===== src/rtl/serial_adder_pkg.sv =====
// Shared types for the bit-serial adder: FSM state encoding.
package serial_adder_pkg;

    // Controller states; 2-bit encoding keeps the state register minimal.
    typedef enum logic [1:0] {
        ST_IDLE = 2'd0,
        ST_RUN  = 2'd1,
        ST_DONE = 2'd2
    } sa_state_t;

endpackage


===== src/rtl/serial_adder_full_adder_bit.sv =====
// Single-bit full adder cell, reused once per clock by the serial datapath.
module full_adder_bit (
    input  logic a,
    input  logic b,
    input  logic cin,
    output logic s,
    output logic cout
);

    // Sum is the three-input parity; carry is the three-input majority.
    always_comb begin
        s    = a ^ b ^ cin;
        cout = (a & b) | (a & cin) | (b & cin);
    end

endmodule


===== src/rtl/serial_adder.sv =====
// Bit-serial unsigned adder: operands accepted on a valid/ready handshake,
// summed LSB-first through one full-adder cell, result presented on a second
// valid/ready handshake. Sum and carry-out only update when a result completes.
module serial_adder
    import serial_adder_pkg::*;
#(
    parameter int WIDTH = 8
) (
    input  logic             clk,
    input  logic             rst,
    input  logic             in_valid,
    output logic             in_ready,
    input  logic [WIDTH-1:0] a,
    input  logic [WIDTH-1:0] b,
    output logic             out_valid,
    input  logic             out_ready,
    output logic [WIDTH-1:0] sum,
    output logic             cout
);

    // Counter needs at least one bit so WIDTH=1 still has a legal register.
    localparam int CW = (WIDTH > 1) ? $clog2(WIDTH) : 1;
    localparam logic [CW-1:0] LAST_STEP = CW'(WIDTH - 1);

    sa_state_t r_state;
    sa_state_t w_state_next;

    logic [WIDTH-1:0] r_a_sh;
    logic [WIDTH-1:0] r_b_sh;
    logic [WIDTH-1:0] r_res;
    logic [WIDTH-1:0] r_sum;
    logic             r_carry;
    logic             r_cout;
    logic [CW-1:0]    r_cnt;

    logic             w_s;
    logic             w_c;
    logic [WIDTH-1:0] w_res_next;
    logic             w_accept;
    logic             w_last;

    // The one and only arithmetic cell; fed by the LSBs of the operand shifters.
    full_adder_bit u_fa (
        .a    (r_a_sh[0]),
        .b    (r_b_sh[0]),
        .cin  (r_carry),
        .s    (w_s),
        .cout (w_c)
    );

    // New sum bit enters at the MSB so after WIDTH steps bit 0 sits at the LSB.
    generate
        if (WIDTH == 1) begin : g_res_w1
            assign w_res_next = w_s;
        end else begin : g_res_wn
            assign w_res_next = {w_s, r_res[WIDTH-1:1]};
        end
    endgenerate

    assign w_accept  = (r_state == ST_IDLE) && in_valid;
    assign w_last    = (r_cnt == LAST_STEP);
    assign in_ready  = (r_state == ST_IDLE);
    assign out_valid = (r_state == ST_DONE);
    assign sum       = r_sum;
    assign cout      = r_cout;

    // State register.
    always_ff @(posedge clk or posedge rst) begin
        if (rst) begin
            r_state <= ST_IDLE;
        end else begin
            r_state <= w_state_next;
        end
    end

    // Next-state logic: accept in IDLE, finish after WIDTH steps, drain in DONE.
    always_comb begin
        w_state_next = r_state;
        case (r_state)
            ST_IDLE: if (in_valid)  w_state_next = ST_RUN;
            ST_RUN:  if (w_last)    w_state_next = ST_DONE;
            ST_DONE: if (out_ready) w_state_next = ST_IDLE;
            default:                w_state_next = ST_IDLE;
        endcase
    end

    // Datapath: load on accept, shift one bit per RUN cycle, publish on the last step.
    always_ff @(posedge clk or posedge rst) begin
        if (rst) begin
            r_a_sh  <= '0;
            r_b_sh  <= '0;
            r_res   <= '0;
            r_sum   <= '0;
            r_carry <= 1'b0;
            r_cout  <= 1'b0;
            r_cnt   <= '0;
        end else if (w_accept) begin
            r_a_sh  <= a;
            r_b_sh  <= b;
            r_carry <= 1'b0;
            r_cnt   <= '0;
        end else if (r_state == ST_RUN) begin
            r_a_sh  <= r_a_sh >> 1;
            r_b_sh  <= r_b_sh >> 1;
            r_res   <= w_res_next;
            r_carry <= w_c;
            r_cnt   <= r_cnt + CW'(1);
            if (w_last) begin
                r_sum  <= w_res_next;
                r_cout <= w_c;
            end
        end
    end

endmodule


===== config.mk =====
export PLATFORM = ihp-sg13g2
export DESIGN_NAME = serial_adder
export DESIGN_NICKNAME = d
export VERILOG_FILES = /design/src/rtl/serial_adder_pkg.sv /design/src/rtl/serial_adder_full_adder_bit.sv /design/src/rtl/serial_adder.sv
export SDC_FILE = /design/constraint.sdc
export NUM_CORES = 1
export LEC_CHECK = 0
export BUFFER_PORTS_ARGS = -buffer_cell sg13g2_buf_1
export CORE_MARGIN = 20
export CORE_UTILIZATION = 55
export CTS_BUF_LIST = sg13g2_buf_4
export DETAILED_ROUTE_END_ITERATION = 8
export MAX_ROUTING_LAYER = Metal4
export PLACE_DENSITY = 0.77
export SKIP_LAST_GASP = 1
export SLEW_MARGIN = 10
export SYNTH_ARGS = -nofsm -noshare
export SYNTH_HDL_FRONTEND = slang
export SYNTH_SLANG_ARGS = --single-unit

===== constraint.sdc =====
create_clock -name clk -period 1.3 [get_ports clk]
set_input_delay 0.26 -clock clk [delete_from_list [all_inputs] [get_ports clk]]
set_output_delay 0.26 -clock clk [all_outputs]
set_load 0.02 [all_outputs]

===== ihp-sg13g2_excerpts/config.mk =====
# Excerpt of ihp-sg13g2/config.mk
# The design's config.mk overrides what is set with ?=.
export DONT_USE_CELLS += \
sg13g2_lgcp_1 \
sg13g2_sighold \
sg13g2_slgcp_1 \
sg13g2_dfrbp_2
export CORE_MARGIN ?= 17.5
export PLACE_DENSITY ?= 0.65
export MIN_ROUTING_LAYER    ?= Metal2
export MAX_ROUTING_LAYER    ?= Metal5

===== ihp-sg13g2_excerpts/tech.lef =====
# Excerpt of ihp-sg13g2/lef/sg13g2_tech.lef
LAYER Metal1
  TYPE ROUTING ;
  DIRECTION HORIZONTAL ;
  PITCH 0.42 ;
  WIDTH 0.16 ;
END Metal1
LAYER Metal2
  TYPE ROUTING ;
  DIRECTION VERTICAL ;
  PITCH 0.48 ;
  WIDTH 0.20 ;
END Metal2
LAYER Metal3
  TYPE ROUTING ;
  DIRECTION HORIZONTAL ;
  PITCH 0.42 ;
  WIDTH 0.20 ;
END Metal3
LAYER Metal4
  TYPE ROUTING ;
  DIRECTION VERTICAL ;
  PITCH 0.48 ;
  WIDTH 0.20 ;
END Metal4
LAYER Metal5
  TYPE ROUTING ;
  DIRECTION HORIZONTAL ;
  PITCH 0.42 ;
  WIDTH 0.20 ;
END Metal5
# Excerpt of ihp-sg13g2/lef/sg13g2_stdcell.lef
SITE CoreSite
  CLASS CORE ;
  SIZE 0.48 BY 3.78 ;
END CoreSite

===== ihp-sg13g2_excerpts/setRC.tcl =====
# Excerpt of ihp-sg13g2/setRC.tcl
# kohm/um and pF/um, for estimates until the routed wires are extracted.
set_layer_rc -layer Metal2 -resistance 2.53519E-03 -capacitance 1.69121E-04
set_layer_rc -layer Metal3 -resistance 1.54329E-03 -capacitance 1.82832E-04
set_layer_rc -layer Metal4 -resistance 6.31424E-04 -capacitance 1.66454E-04
set_layer_rc -layer Metal5 -resistance 6.84051E-04 -capacitance 8.57431E-05
set_wire_rc -signal -resistance 2.07259E-03 -capacitance 1.73072E-04
set_wire_rc -clock -resistance 2.48603E-03 -capacitance 1.44812E-04

===== ihp-sg13g2_excerpts/cells.lib =====
/* Parts of the Liberty data used for synthesis and timing (excerpt, values as in the source). It
   holds, for a selection of cell families, the type with the most instances after synthesis of the
   first run. Some cells of the worst setup path after synthesis of the first run are included. Some
   of that path's arcs have their delay table, with only the index points near the path's slews and
   loads. Of an arc's conditions, only those that set its delay on the path are kept. Further tables
   are examples, with their first few index points only. Other cells, attributes and tables are
   omitted. */
/* ihp-sg13g2/lib/sg13g2_stdcell_typ_1p20V_25C.lib */
library (sg13g2_stdcell_typ_1p20V_25C) {
  delay_model : table_lookup;
  capacitive_load_unit (1,pf);
  leakage_power_unit : "1pW";
  time_unit : "1ns";
  voltage_unit : "1V";
  input_threshold_pct_fall : 50;
  input_threshold_pct_rise : 50;
  nom_temperature : 25;
  nom_voltage : 1.2;
  output_threshold_pct_fall : 50;
  output_threshold_pct_rise : 50;
  slew_lower_threshold_pct_fall : 20;
  slew_lower_threshold_pct_rise : 20;
  slew_upper_threshold_pct_fall : 80;
  slew_upper_threshold_pct_rise : 80;
  operating_conditions (sg13g2_stdcell_typ_1p20V_25C) {
    process : 1;
    temperature : 25;
    voltage : 1.2;
  }
  power_lut_template (POWER_7x7ds1) {
    variable_1 : input_transition_time;
    variable_2 : total_output_net_capacitance;
  }
  lu_table_template (TIMING_DELAY_7x7ds1) {
    variable_1 : input_net_transition;
    variable_2 : total_output_net_capacitance;
  }
  power_lut_template (passive_POWER_7x1ds1) {
    variable_1 : input_transition_time;
  }
  cell (sg13g2_a22oi_1) {
    area : 10.8486;
    cell_leakage_power : 138.865;
    pin (Y) {
      direction : "output";
      function : "!((A1*A2)+(B1*B2))";
      max_capacitance : 0.3;
    }
    pin (A1) {
      direction : "input";
      capacitance : 0.00310361;
    }
    pin (A2) {
      direction : "input";
      capacitance : 0.00309569;
    }
    pin (B1) {
      direction : "input";
      capacitance : 0.00303787;
    }
    pin (B2) {
      direction : "input";
      capacitance : 0.00301539;
    }
  }
  cell (sg13g2_and3_1) {
    area : 12.7008;
    pin (X) {
      direction : "output";
      function : "(A*B*C)";
      max_capacitance : 0.3;
      timing () {
        related_pin : "B";
        timing_sense : positive_unate;
        timing_type : combinational;
        cell_rise (TIMING_DELAY_7x7ds1) {
          index_1 ("0.0186, 0.0966");
          index_2 ("0.001, 0.0234, 0.039");
          values ( \
            "0.0991048, 0.174572, 0.218677", \
            "0.129781, 0.205969, 0.250111" \
          );
        }
      }
    }
    pin (A) {
      direction : "input";
      capacitance : 0.00253572;
    }
    pin (B) {
      direction : "input";
      capacitance : 0.00251441;
    }
    pin (C) {
      direction : "input";
      capacitance : 0.00252248;
    }
  }
  cell (sg13g2_buf_2) {
    area : 9.072;
    cell_leakage_power : 181.545;
    pin (X) {
      direction : "output";
      function : "A";
      max_capacitance : 0.6;
    }
    pin (A) {
      direction : "input";
      capacitance : 0.00261926;
    }
  }
  cell (sg13g2_buf_8) {
    area : 23.5872;
    pin (X) {
      direction : "output";
      function : "A";
      max_capacitance : 2.4;
      timing () {
        related_pin : "A";
        timing_sense : positive_unate;
        timing_type : combinational;
        cell_rise (TIMING_DELAY_7x7ds1) {
          index_1 ("0.0186, 0.0966");
          index_2 ("0.001, 0.1872");
          values ( \
            "0.0558704, 0.128711", \
            "0.0936785, 0.167695" \
          );
        }
      }
    }
    pin (A) {
      direction : "input";
      capacitance : 0.00856578;
    }
  }
  cell (sg13g2_dfrbpq_1) {
    area : 48.9888;
    cell_leakage_power : 510.516;
    pin (Q) {
      direction : "output";
      function : "IQ";
      max_capacitance : 0.3;
      timing () {
        related_pin : "CLK";
        timing_sense : non_unate;
        timing_type : rising_edge;
        cell_rise (TIMING_DELAY_7x7ds1) {
          index_1 ("0.0186, 0.0966");
          index_2 ("0.001, 0.0234, 0.039");
          values ( \
            "0.156312, 0.221556, 0.264872", \
            "0.193883, 0.259702, 0.303134" \
          );
        }
      }
    }
    pin (CLK) {
      direction : "input";
      capacitance : 0.00276968;
      internal_power () {
        rise_power (passive_POWER_7x1ds1) {
          index_1 ("0.0186, 0.0966");
          values ( \
            "0.0110468, 0.0106605" \
          );
        }
      }
    }
    pin (D) {
      direction : "input";
      capacitance : 0.00141962;
    }
    pin (RESET_B) {
      direction : "input";
      capacitance : 0.00508666;
    }
    ff (IQ,IQN) {
      clear : "RESET_B'";
      clocked_on : "CLK";
      next_state : "D";
    }
  }
  cell (sg13g2_mux2_1) {
    area : 18.144;
    cell_leakage_power : 246.339;
    pin (X) {
      direction : "output";
      function : "(!S*A0)+(S*A1)";
      max_capacitance : 0.3;
      timing () {
        related_pin : "S";
        timing_sense : negative_unate;
        timing_type : combinational;
        when : "(A0 * !A1)";
        cell_fall (TIMING_DELAY_7x7ds1) {
          index_1 ("0.0186, 0.0966");
          index_2 ("0.001, 0.0234, 0.039");
          values ( \
            "0.138607, 0.204684, 0.240811", \
            "0.171992, 0.237997, 0.274246" \
          );
        }
      }
      internal_power () {
        related_pin : "S";
        rise_power (POWER_7x7ds1) {
          index_1 ("0.0186, 0.0966");
          index_2 ("0.001, 0.0234");
          values ( \
            "0.00907677, 0.00945737", \
            "0.00898543, 0.00934673" \
          );
        }
      }
    }
    pin (A0) {
      direction : "input";
      capacitance : 0.00278055;
    }
    pin (A1) {
      direction : "input";
      capacitance : 0.00288461;
    }
    pin (S) {
      direction : "input";
      capacitance : 0.00505031;
    }
  }
  cell (sg13g2_nor2b_2) {
    area : 12.7008;
    pin (Y) {
      direction : "output";
      function : "!(A+!B_N)";
      max_capacitance : 0.6;
      timing () {
        related_pin : "B_N";
        timing_sense : positive_unate;
        timing_type : combinational;
        cell_rise (TIMING_DELAY_7x7ds1) {
          index_1 ("0.0186, 0.0966, 0.174");
          index_2 ("0.001, 0.0468, 0.078");
          values ( \
            "0.0785573, 0.213982, 0.30378", \
            "0.116584, 0.252127, 0.34221", \
            "0.14183, 0.278166, 0.368214" \
          );
        }
      }
    }
    pin (A) {
      direction : "input";
      capacitance : 0.00567165;
    }
    pin (B_N) {
      direction : "input";
      capacitance : 0.00268047;
    }
  }
  cell (sg13g2_o21ai_1) {
    area : 9.072;
    cell_leakage_power : 126.64;
    pin (Y) {
      direction : "output";
      function : "!((A1+A2)*B1)";
      max_capacitance : 0.3;
    }
    pin (A1) {
      direction : "input";
      capacitance : 0.00337155;
    }
    pin (A2) {
      direction : "input";
      capacitance : 0.0033406;
    }
    pin (B1) {
      direction : "input";
      capacitance : 0.00320963;
    }
  }
}

## Word-level counts from Yosys, hierarchy flattened

Index checks and enable logic that the tools add are counted.

| storage, ports and cells | value |
|---|---|
| bits in registers | 39 |
| bits in latches | 0 |
| RAM bits | 0 |
| memory bits (read-only) | 0 |
| bits of input ports | 20 |
| output and inout bits | 11 |
| word-level logic and storage cells | 41 |
| memories kept | 0 |

| operators by class | value |
|---|---|
| add/subtract/negate cells | 1 |
| $mul | 0 |
| div/mod/pow operators | 0 |
| magnitude comparators | 0 |
| equal/unequal tests | 6 |
| shifts and indexed selects | 0 |
| muxes and demuxes | 12 |
| bitwise gates (word level) | 8 |
| reduce and logical (&&, ||, !) cells | 6 |

Operators by type and width:

| cell | number |
|---|---|
| 8-bit two-way mux | 4 |
| 2-bit two-way mux | 3 |
| 3-bit two-way mux | 2 |
| 2-bit case mux with 3 select lines | 1 |
| 3-bit AND reduction | 2 |
| 2-bit inequality test (second input constant) | 2 |
| 3-bit by 1-bit adder with 3-bit output (second input constant) | 1 |
| 1-bit AND | 3 |
| 3-bit == test (second input constant) | 1 |
| 2-bit by 1-bit == test with 1-bit output (second input constant) | 1 |
| 2-bit == test (second input constant) | 1 |
| 2-bit logical NOT | 1 |
| 1-bit two-way mux | 2 |
| 2-bit by 1-bit inequality test with 1-bit output (second input constant) | 1 |
| 1-bit bitwise OR | 2 |
| 2-bit AND reduction | 1 |
| 2-bit nonzero test | 1 |
| 1-bit XOR | 2 |
| 1-bit logical AND | 1 |
| 1-bit NOT | 1 |

## Depth between registers and ports, before layout

Gate-level depths: netlist of the first run.

| depth | value |
|---|---|
| depth after elaboration | 5 |
| mapped depth | 5 |
| depth with buffers taken out | 3 |

## Modules after synthesis

A second synthesis of the first run with hierarchy kept.

| unflattened totals | value |
|---|---|
| cell total of the unflattened synthesis | 157 |
| area, all modules | 3189.7 µm² |

Modules (own cells, without submodules):

| module | instances | cells each | area each (µm²) | seq. area each (µm²) |
|---|---|---|---|---|
| serial_adder | 1 | 152 | 3137.1 | 1861.6 |
| full_adder_bit | 1 | 5 | 52.6 | 0.0 |

## Least setup slack after synthesis of the first run

No wires, ideal clock.

| timing | value |
|---|---|
| path kind | reg-to-reg |
| start | reg r_state[0] |
| end | reg r_cout, in the netlist cout |
| library setup time | 0.122 ns |
| arrival time | 0.787 ns |
| required time | 1.178 ns |
| path slack | 0.391 ns |
| stages on the path, launching flop included | 6 |
| path buffers | 2 |
| clock period less this slack | 0.909 ns |
| cells stage by stage | dfrbpq_1 nor2b_2 buf_8 and3_1 buf_8 mux2_1 |

| between the ends | value |
|---|---|
| cells in the longest elaborated chain, start to end | 4 |
| elaborated cells between the ends (all ways) | 5 |
| those cells by class | eq/ne: 1; bitwise: 1; reduce/logical: 3 |

Ends and longest elaborated chain:

| what | RTL line | RTL |
|---|---|---|
| start, declared | serial_adder.sv:25 | `sa_state_t r_state;` |
| start signal, assigned | serial_adder.sv:72 | `r_state <= w_state_next;` |
| 2-bit logical NOT | serial_adder.sv:60 | `assign w_accept = (r_state == ST_IDLE) && in_valid;` |
| 1-bit logical AND | serial_adder.sv:60 |  |
| 1-bit NOT (no line) | n/a |  |
| 3-bit AND reduction (no line) (*) | n/a |  |
| end signal, assigned | serial_adder.sv:110 | `r_cout <= w_c;` |
| end, declared | serial_adder.sv:33 | `logic r_cout;` |

Every way passes the cells marked *; elsewhere a longest branch is shown, timed or not.
A chain may end at the register's enable or synchronous reset.

## Worst setup path in the final report of the first run

| timing | value |
|---|---|
| start | reg r_state[1] |
| end | out out_valid |

| between the ends | value |
|---|---|
| cells in the longest elaborated chain, start to end | 1 |

Ends and longest elaborated chain:

| what | RTL line | RTL |
|---|---|---|
| 2-bit == test | serial_adder.sv:63 | `assign out_valid = (r_state == ST_DONE);` |
| end, declared | serial_adder.sv:15 | `output logic out_valid,` |

Every way passes these cells.

## Use of the excerpt's cells after synthesis of the first run

Instances and area:

| library cell | number | total area (µm²) |
|---|---|---|
| dfrbpq_1 | 38 | 1861.6 |
| o21ai_1 | 35 | 317.5 |
| mux2_1 | 18 | 326.6 |
| a22oi_1 | 14 | 151.9 |
| buf_2 | 5 | 45.4 |
| buf_8 | 2 | 47.2 |
| nor2b_2 | 2 | 25.4 |
| and3_1 | 1 | 12.7 |
| types not in the excerpt (12) | 32 | 292.1 |
| total | 147 | 3080.3 |

## Worst setup path after synthesis of the first run, arc by arc

No wires, ideal clock.

| launch | value |
|---|---|
| path kind | reg-to-reg |
| launch clock arrival | 0.0000 ns |

Arcs:

| library cell | pins | edge in and out | slew at the input (ns) | fanout | load (pF) | arc delay (ns) |
|---|---|---|---|---|---|---|
| dfrbpq_1 | CLK to Q | rise to rise | 0.0000 | 4 | 0.0170 | 0.1938 |
| nor2b_2 | B_N to Y | rise to rise | 0.0785 | 1 | 0.0087 | 0.1306 |
| buf_8 | A to X | rise to rise | 0.0584 | 9 | 0.0412 | 0.0910 |
| and3_1 | B to X | rise to rise | 0.0354 | 1 | 0.0087 | 0.1318 |
| buf_8 | A to X | rise to rise | 0.0545 | 10 | 0.0481 | 0.0918 |
| mux2_1 | S to X | rise to fall | 0.0386 | 1 | 0.0014 | 0.1484 |

| at the end point | value |
|---|---|
| arrival time | 0.7873 ns |
| required time | 1.1779 ns |
| path slack | 0.3906 ns |

==> run metrics, run 1 <==
status=complete, no violations; grt ovf=0; max-fanout violation count=0; critical path, cell by cell=buf_1, nor2b_1, buf_1; Top Ports=31; vias in the first global route=1317; residual DRC count=0; Core Util, Final=65.1%; GR Util Metal2=15.9%; worst-skew pair later-pin latency=0.22 ns; sequential cell area=1860 um^2; max_cap viols=0; drt initial violations=78; PortBufs=30; Top FF cell, synth=dfrbpq_1; Synth Instances=147; max incr delay on CP=0.25 ns; critical path's most frequent cell=buf_1; filler cell count=261; CP Data Required Time=1.04 ns; post-synth top area cell=dfrbpq_1; CP delay by family, top=buffers and inverters; Total Power=4.01 mW; clk_skew=0.00422 ns; clock period minus worst slack=1.19 ns; Yosys warnings=1; CTS resizes=0; footprint of the multi-input gates=1090 um^2; most common cell in the synthesized netlist=dfrbpq_1; Metal4 WL post-DR=85 um; Total GRT Usage=8.19%; area share of the largest cell type after synthesis=60.4%; # diodes=0; most frequent cells after synthesis=dfrbpq_1 (38), o21ai_1 (35), mux2_1 (18), a22oi_1 (14); Die W=115 um; Synth cell types=20; max-slew violations=0; Crit Path Max Fanout=7; post-synthesis register bit count=38; power per cell area=1150 nW/um^2; total CTS buffers=9; RSZ-0062 raised after global routing=false; Metal3 routed WL=2.21 mm; Final WS setup=0.113 ns; largest net degree at the start of global routing=9; cell row count=19; HP Class=in -> reg; initial core utilization=57.7%; CP Buf/Inv Count=2; TritonCTS sink count=38; synth top area cells=dfrbpq_1 (60%), mux2_1 (11%), o21ai_1 (10%); CP Capture Type=primary output; Tcrit/Tclk final=91.3%; crit path kind=reg -> out; TNS Setup=0 ns; CP Launch Type=flip-flop; Tightest Pin Transition=0.221 ns; drt wl/cell=26.1 um; Routed WL=5.16 mm; Antenna Violating Nets Remaining=0; CP max stage cell=dfrbpq_1; synthesized area=3080 um^2; Setup-failing EPs final=0; hpwl dp=4.01 mm; maximum clock rate=843 MHz; Vias/cell=6.48; Area growth, synth to finish=13.0%; worst vdd ir=7.82 mV; initial antenna violation count=0; RePlAce Congestion=0.631; pre-CTS WS=0.244 ns; GRT Metal3 Usage=8.57%; Min Hold Slack=0.225 ns; vias=1283; core area=5340 um^2; Synth Area per Inst=21.0 um^2; fin nets=218; grt peak-use layer=Metal2; syn_nets=167; total die area=13200 um^2; Leak=135 nW; WL Metal2=2.87 mm; CTS Root Cell=buf_4; first-pass GRT wire length=8.41 mm; Post-CTS Setup Bufs=0; Die Span Y=115 um; Well Taps=0; share of layout cells above drive strength 1=7.07%; relative slew slack=91.2%; Metal4 Use GR=0%; Fin. Hold Viols=0; post-synthesis sequential area ratio=60.4%; CTS H-Tree Depth=3; Pre-antenna DRT Iters=4; clock tree buffer depth=2; clock-pin slew on the worst setup and hold paths=0.04 ns; data arrival time of the worst path=0.93 ns; CTS tree=done; Hold-fix buffers, CTS=0
==> flip-flops by register name, indices dropped and copies added (netlist names) <==
signal / count
r_res: 7
cout: 1
r_b_sh: 8
r_carry: 1
r_state: 2
r_a_sh: 8
r_cnt: 3
sum: 8
==> worst reg2reg max path, stage by stage (launching register included) <==
cell and delay [ns]:
dfrbpq_1 0.22, buf_1 0.17, nor2_2 0.18, buf_1 0.21
o21ai_1 0.11, o21ai_1 0.05
==> through the flow <==
step | instances | area (um^2)
global placement | 187 | 3340
floorplan | 147 | 3080
CTS | 198 | 3480
global route | 198 | 3480
finish | 198 | 3480
detailed placement | 187 | 3340
==> power by group <==
| part | total, mW | internal (mW) | switching (mW) |
|---|---|---|---|
| clock network | 0.505 | 0.258 | 0.247 |
| logic | 1.00 | 0.508 | 0.492 |
| registers | 2.51 | 2.28 | 0.226 |
| total | 4.01 | 3.05 | 0.965 |
==> cell usage in the layout (no fill, tap or decap) <==
cell	netlist	routed
a21o_1	1	1
a21oi_1	4	4
a22oi_1	14	14
and2_1	2	2
and3_1	1	1
buf_1	3	48
buf_2	5	1
buf_4	0	10
dfrbpq_1	38	38
inv_1	3	5
mux2_1	18	18
nand2b_1	5	5
nand3_1	2	2
nand3b_1	3	3
nor2_1	5	5
nor2_2	1	1
nor2b_1	1	1
nor2b_2	2	2
o21ai_1	35	35
xnor2_1	2	2
==> path summary, 6_finish.rpt <==
check | depth (start not counted) | slack (ns) | endpoint | startpoint
max | 3 | 0.11 | out_valid | r_state[1]
min | 3 | 0.23 | r_b_sh[7] | b[7]
max reg2reg | 5 | 0.24 | r_b_sh[5] | r_state[0]
min reg2reg | 2 | 0.30 | r_b_sh[3] | r_b_sh[3]
max in group asynchronous | 3 | 0.67 | sum[3] | rst
min in group asynchronous | 2 | 0.34 | sum[4] | rst
==> logic make-up after synthesis <==
| logic type | Yosys count | synth area share, % |
|---|---|---|
| AO/OA/AOI/OAI | 54 | 16.8 |
| flip-flops | 38 | 60.4 |
| AND/OR/NAND/NOR | 22 | 6.95 |
| multiplexers | 18 | 10.6 |
| buffers and inverters | 13 | 4.24 |
| XOR/XNOR | 2 | 0.942 |
==> area by class of cell <==
cell class                 count  area share (%)
multi-input combinational     96            31.3
inverter                       3           0.469
timing repair buffer          50            10.7
sequential                    38            53.5
clock buffer                   9            3.75
clock inverter                 2           0.313
==> metal layers <==
metal | vias up | part of all wire, %
Metal3 | 24 | 43
Metal5 | - | 0
Metal1 | 663 | -
Metal2 | 596 | 56
Metal4 | 0 | 1.6
(Power assumes the default switching activity.)
==> run 2: changes to the inputs <==
BUFFER_PORTS_ARGS = default   (was -buffer_cell sg13g2_buf_1)
DONT_BUFFER_PORTS = 1   (was default)
PLACE_DENSITY = 0.7   (was 0.77)
==> run metrics, run 2 (synthesis gave the netlist of run 1 again) <==
core area=5340 um^2 (unchanged); Worst setup endpoint=out_valid (unchanged); PortBufs=0 (was 30); largest net degree at the start of global routing=9 (unchanged); filler cell count=261 (unchanged); vias=1163 (was 1283); CTS H-Tree Depth=3 (unchanged); Tcrit/Tclk final=85.1% (was 91.3%); Psw=940 uW (was 965 uW); clock period minus worst slack=1.11 ns (was 1.19 ns); Fin. Hold Viols=0 (unchanged); crit path kind=reg -> out (unchanged); first-pass GRT wire length=7.54 mm (was 8.41 mm); CTS tree=done (unchanged); initial antenna violation count=0 (unchanged); drt wl/cell=28.3 um (was 26.1 um); Die W=115 um (unchanged); Layout Cells excl Fill=170 (was 198); hpwl dp=3.69 mm (was 4.01 mm); Reg2Reg Setup Slack=0.25 ns (was 0.24 ns); Vias/cell=6.84 (was 6.48); TritonCTS sink count=38 (unchanged); Pre-antenna DRT Iters=4 (unchanged); relative slew slack=90.9% (was 91.2%); total CTS buffers=9 (unchanged); share of layout cells above drive strength 1=8.82% (was 7.07%); worst-skew pair later-pin latency=0.22 ns (about the same); Crit Path Max Fanout=7 (unchanged); WL Metal2=2.70 mm (was 2.87 mm); RR Endpoint=sum[0] (was r_b_sh[5]); Setup-failing EPs final=0 (unchanged); total die area=13200 um^2 (unchanged); Total Power=3.94 mW (was 4.01 mW); Routed WL=4.82 mm (was 5.16 mm); Area growth, synth to finish=6.42% (was 13.0%); Leak=148 nW (was 135 nW); status=complete, no violations (unchanged); Die Span Y=115 um (unchanged); RePlAce Congestion=0.606 (was 0.631); sequential power share=65.8% (was 62.5%); CP Capture Type=primary output (unchanged); RSZ-0062 raised after global routing=false (unchanged); TNS Setup=0 ns (unchanged); Well Taps=0 (unchanged); # diodes=0 (unchanged); residual DRC count=0 (unchanged); CTS resizes=0 (unchanged); Clock power frac=13.0% (was 12.6%); initial core utilization=57.7% (unchanged); final instance area=3280 um^2 (was 3480 um^2); Metal4 WL post-DR=44 um (was 85 um); pre-CTS WS=0.248 ns (was 0.244 ns); power per cell area=1200 nW/um^2 (was 1150 nW/um^2); sequential cell area=1860 um^2 (unchanged); most frequent cells in the layout=dfrbpq_1 (38), o21ai_1 (35), buf_1 (19) (was buf_1 (48), dfrbpq_1 (38), o21ai_1 (35)); Tightest Pin Transition=0.227 ns (was 0.221 ns); Post-CTS Setup Bufs=0 (unchanged); grt ovf=0 (unchanged); Net Sw Frac=23.9% (was 24.1%); Reg2Reg Depth=4 (was 5); max-slew violations=0 (unchanged); CP Launch Type=flip-flop (unchanged); max-fanout violation count=0 (unchanged); clock-pin slew on the worst setup and hold paths=0.04 ns (about the same); Inst Count DP=159 (was 187); worst vdd ir=4.87 mV (was 7.82 mV); Top Ports=31 (unchanged); Hold-fix buffers, CTS=0 (unchanged); cell row count=19 (unchanged); combinational fraction of design power=21.2% (was 24.9%); CTS Root Cell=buf_4 (unchanged); Core Util, Final=61.4% (was 65.1%); Final WS setup=0.194 ns (was 0.113 ns); vias in the first global route=1185 (was 1317); footprint of the multi-input gates=1090 um^2 (unchanged); Total GRT Usage=7.54% (was 8.19%); Metal3 routed WL=2.07 mm (was 2.21 mm); clock tree buffer depth=2 (unchanged); CP Launch Point=r_state[1] (unchanged); HP Class=in -> reg (unchanged); fin nets=190 (was 218); P_int=3.00 mW (was 3.05 mW); max_cap viols=0 (unchanged); uppermost layer routed=Metal4 (unchanged); CP Data Required Time=1.04 ns (about the same); clk_skew=0.00307 ns (was 0.00422 ns); most common cell after layout, fill and taps aside=dfrbpq_1 (was buf_1); Antenna Violating Nets Remaining=0 (unchanged); Min Hold Slack=0.165 ns (was 0.225 ns); Post-DP Area=3140 um^2 (was 3340 um^2); maximum clock rate=904 MHz (was 843 MHz); critical register-to-register path startpoint=r_state[0] (unchanged); drt initial violations=50 (was 78); data arrival time of the worst path=0.85 ns (was 0.93 ns)
run 2: changes by cell type in the layout (fill, tap and decap cells not counted):
cell   delta
buf_1    -29
buf_2     +1
run 2: worst min-delay path by stage:
stage               from   endpoint  slack (ns)  cells past startpoint
2_1_floorplan  r_a_sh[1]  r_a_sh[1]        0.27                      2
3_3_place_gp   r_b_sh[2]  r_b_sh[2]        0.28                      2
3_5_place_dp   r_b_sh[4]  r_b_sh[4]        0.29                      2
4_1_cts         in_valid  r_b_sh[7]        0.15                      2
5_1_grt         in_valid  r_b_sh[7]        0.15                      2
6_report        in_valid  r_b_sh[7]        0.17                      2
run 2: worst max-delay path: stages, from the launching register on:
cell	delay [ns]
dfrbpq_1	0.25
buf_1	0.13
nor2b_1	0.24
run 2: power by group through the flow:
| stage | sequential [mW] | combinational (mW) | clock, mW |
|---|---|---|---|
| final | 2.59 | 0.834 | 0.512 |
| after global routing | 2.65 | 0.917 | 0.571 |
| after CTS | 2.60 | 0.836 | 0.527 |
| after detailed placement | 2.62 | 0.831 | 0 |
| after global placement | 2.60 | 0.805 | 0 |
| after floorplan | 2.53 | 0.758 | 0 |
run 2: layer usage:
| layer | up-vias | track usage (%) |
|---|---|---|
| Metal3 | 20 | 7.95 |
| Metal5 | - | - |
| Metal2 | 534 | 14.5 |
| Metal4 | 0 | 0 |
| Metal1 | 609 | - |
run 2: area by class of cell:
| type | count | share of cell area (%) |
|---|---|---|
| Clock buffer | 9 | 3.98 |
| Clock inverter | 2 | 0.332 |
| Inverter | 3 | 0.498 |
| Multi-Input combinational cell | 96 | 33.2 |
| Sequential cell | 38 | 56.8 |
| Timing Repair Buffer | 22 | 5.20 |
==> run 3: changes to the inputs <==
clock period = 1.22 ns   (was 1.3 ns; I/O delays follow)
==> run metrics, run 3 (synthesis gave the netlist of run 1 again) <==
status=complete, no violations (unchanged); # diodes=0 (unchanged); Reg2Reg Depth=5 (was 4); Die W=115 um (unchanged); Fin. Hold Viols=0 (unchanged); Tightest Pin Transition=0.248 ns (was 0.227 ns); Post-CTS Setup Bufs=0 (unchanged); worst vdd ir=14.0 mV (was 4.87 mV); hold wc startpoint=in_valid (unchanged); most common cell after layout, fill and taps aside=dfrbpq_1 (unchanged); drt wl/cell=29.2 um (was 28.3 um); CTS Root Cell=buf_4 (unchanged); CP Launch Type=flip-flop (unchanged); clock period minus worst slack=1.05 ns; CP max stage cell=dfrbpq_1 (unchanged); critical path, cell by cell=buf_1, buf_1, buf_1, o21ai_1, o21ai_1 (was buf_1, nor2b_1); critical path's most frequent cell=buf_1; final instance area=3300 um^2 (was 3280 um^2); worst-skew pair later-pin latency=0.22 ns (about the same); PortBufs=0 (unchanged); CP Buf/Inv Count=3 (was 1); max incr delay on CP=0.26 ns (was 0.25 ns); Vias/cell=6.74 (was 6.84); CP delay by family, top=buffers and inverters (was flip-flops); Setup-failing EPs final=0 (unchanged); RSZ-0062 raised after global routing=false (unchanged); CP Capture Type=flip-flop (was primary output); critical register-to-register path startpoint=r_state[1] (was r_state[0]); clock-pin slew on the worst setup and hold paths=0.04 ns (about the same); share of layout cells above drive strength 1=8.24% (was 8.82%); Routed WL=4.97 mm (was 4.82 mm); max_cap viols=0 (unchanged); total die area=13200 um^2 (unchanged); first-pass GRT wire length=7.78 mm (was 7.54 mm); hold path depth=2 (unchanged); Reg2Reg Setup Slack=0.17 ns (was 0.25 ns); CTS H-Tree Depth=3 (unchanged); largest net degree at the start of global routing=9 (unchanged); Post-DP Area=3160 um^2 (was 3140 um^2); most frequent cells in the layout=dfrbpq_1 (38), o21ai_1 (35), buf_1 (20) (was dfrbpq_1 (38), o21ai_1 (35), buf_1 (19)); power per cell area=1280 nW/um^2 (was 1200 nW/um^2); TritonCTS sink count=38 (unchanged); clock tree buffer depth=2 (unchanged); Total GRT Usage=7.77% (was 7.54%); residual DRC count=0 (unchanged); TNS Setup=0 ns (unchanged); initial antenna violation count=0 (unchanged); total CTS buffers=9 (unchanged); CP Launch Point=r_state[1] (unchanged); vias=1145 (was 1163); RR Endpoint=r_b_sh[6] (was sum[0]); grt ovf=0 (unchanged); Antenna Violating Nets Remaining=0 (unchanged); core area=5340 um^2 (unchanged); Pre-antenna DRT Iters=4 (unchanged); Area growth, synth to finish=7.13% (was 6.42%); Total Power=4.23 mW (was 3.94 mW); Tcrit/Tclk final=86.4%; drt initial violations=44 (was 50); max-fanout violation count=0 (unchanged); CTS resizes=0 (unchanged); Top Ports=31 (unchanged); CP Data Required Time=1.31 ns (was 1.04 ns); Leak=143 nW (was 148 nW); max-slew violations=0 (unchanged); Hold-fix buffers, CTS=0 (unchanged); Hold Path Sink=r_b_sh[7] (unchanged); cell row count=19 (unchanged); CTS tree=done (unchanged); data arrival time of the worst path=1.14 ns (was 0.85 ns); initial core utilization=57.7% (unchanged); maximum clock rate=949 MHz; Die Span Y=115 um (unchanged); RePlAce Congestion=0.607 (was 0.606); crit path kind=reg -> reg (was reg -> out); Crit Path Max Fanout=8 (was 7); vias in the first global route=1194 (was 1185); HP Class=in -> reg (unchanged); Min Hold Slack=0.129 ns (was 0.165 ns); clk_skew=0.00499 ns (was 0.00307 ns); Well Taps=0 (unchanged); fin nets=190 (unchanged); relative slew slack=90.1% (was 90.9%); filler cell count=282 (was 261); hpwl dp=3.76 mm (was 3.69 mm)
[run 3: cell count changes in the layout (fill, tap and decap cells not counted)]
| cell | change |
|---|---|
| buf_2 | -2 |
| buf_8 | +2 |
| buf_1 | +1 |
| buf_4 | -1 |
[run 3: metal layers]
metal   wire length [um]  vias up  track usage (%)
Metal5                 0        -                -
Metal4                79        0                0
Metal3              2040       10             8.09
Metal2              2850      521             15.1
Metal1                 -      614                -
[run 3: stage by stage]
step | setup slack, ns | cells | utilization [%]
after CTS | 0.181 | 170 | 61.8
after floorplan | 0.107 | 147 | -
after global placement | 0.218 | 159 | 59.1
final | 0.166 | 170 | 61.8
after detailed placement | 0.199 | 159 | 59.1
after global routing | 0.104 | 170 | 61.8
[run 3: worst reg2reg max path, stage by stage, from the launching register on]
cell and delay, ns:
dfrbpq_1 0.26, buf_1 0.19, buf_1 0.15, buf_1 0.18, o21ai_1 0.10, o21ai_1 0.05
[run 3: how the worst max path moves through the flow]
stage | endpoint | slack [ns] | cells after the start
3_3_place_gp | r_b_sh[6] | 0.22 | 5
3_5_place_dp | r_b_sh[6] | 0.20 | 5
6_report | r_b_sh[6] | 0.17 | 5
5_1_grt | r_b_sh[6] | 0.10 | 5
4_1_cts | r_b_sh[6] | 0.18 | 5
2_1_floorplan | cout | 0.11 | 1
[run 3: power breakdown]
| part | internal, mW | switching, mW |
|---|---|---|
| registers | 2.43 | 0.330 |
| logic | 0.510 | 0.418 |
| clock network | 0.275 | 0.268 |
[run 3: layout make-up]
class,instances,area [um^2],share of cell area (%)
Clock buffer,9,131,3.96
Clock inverter,2,10.9,0.330
Multi-Input combinational cell,96,1090,33.0
Sequential cell,38,1860,56.4
Inverter,3,16.3,0.495
Timing Repair Buffer,22,192,5.83
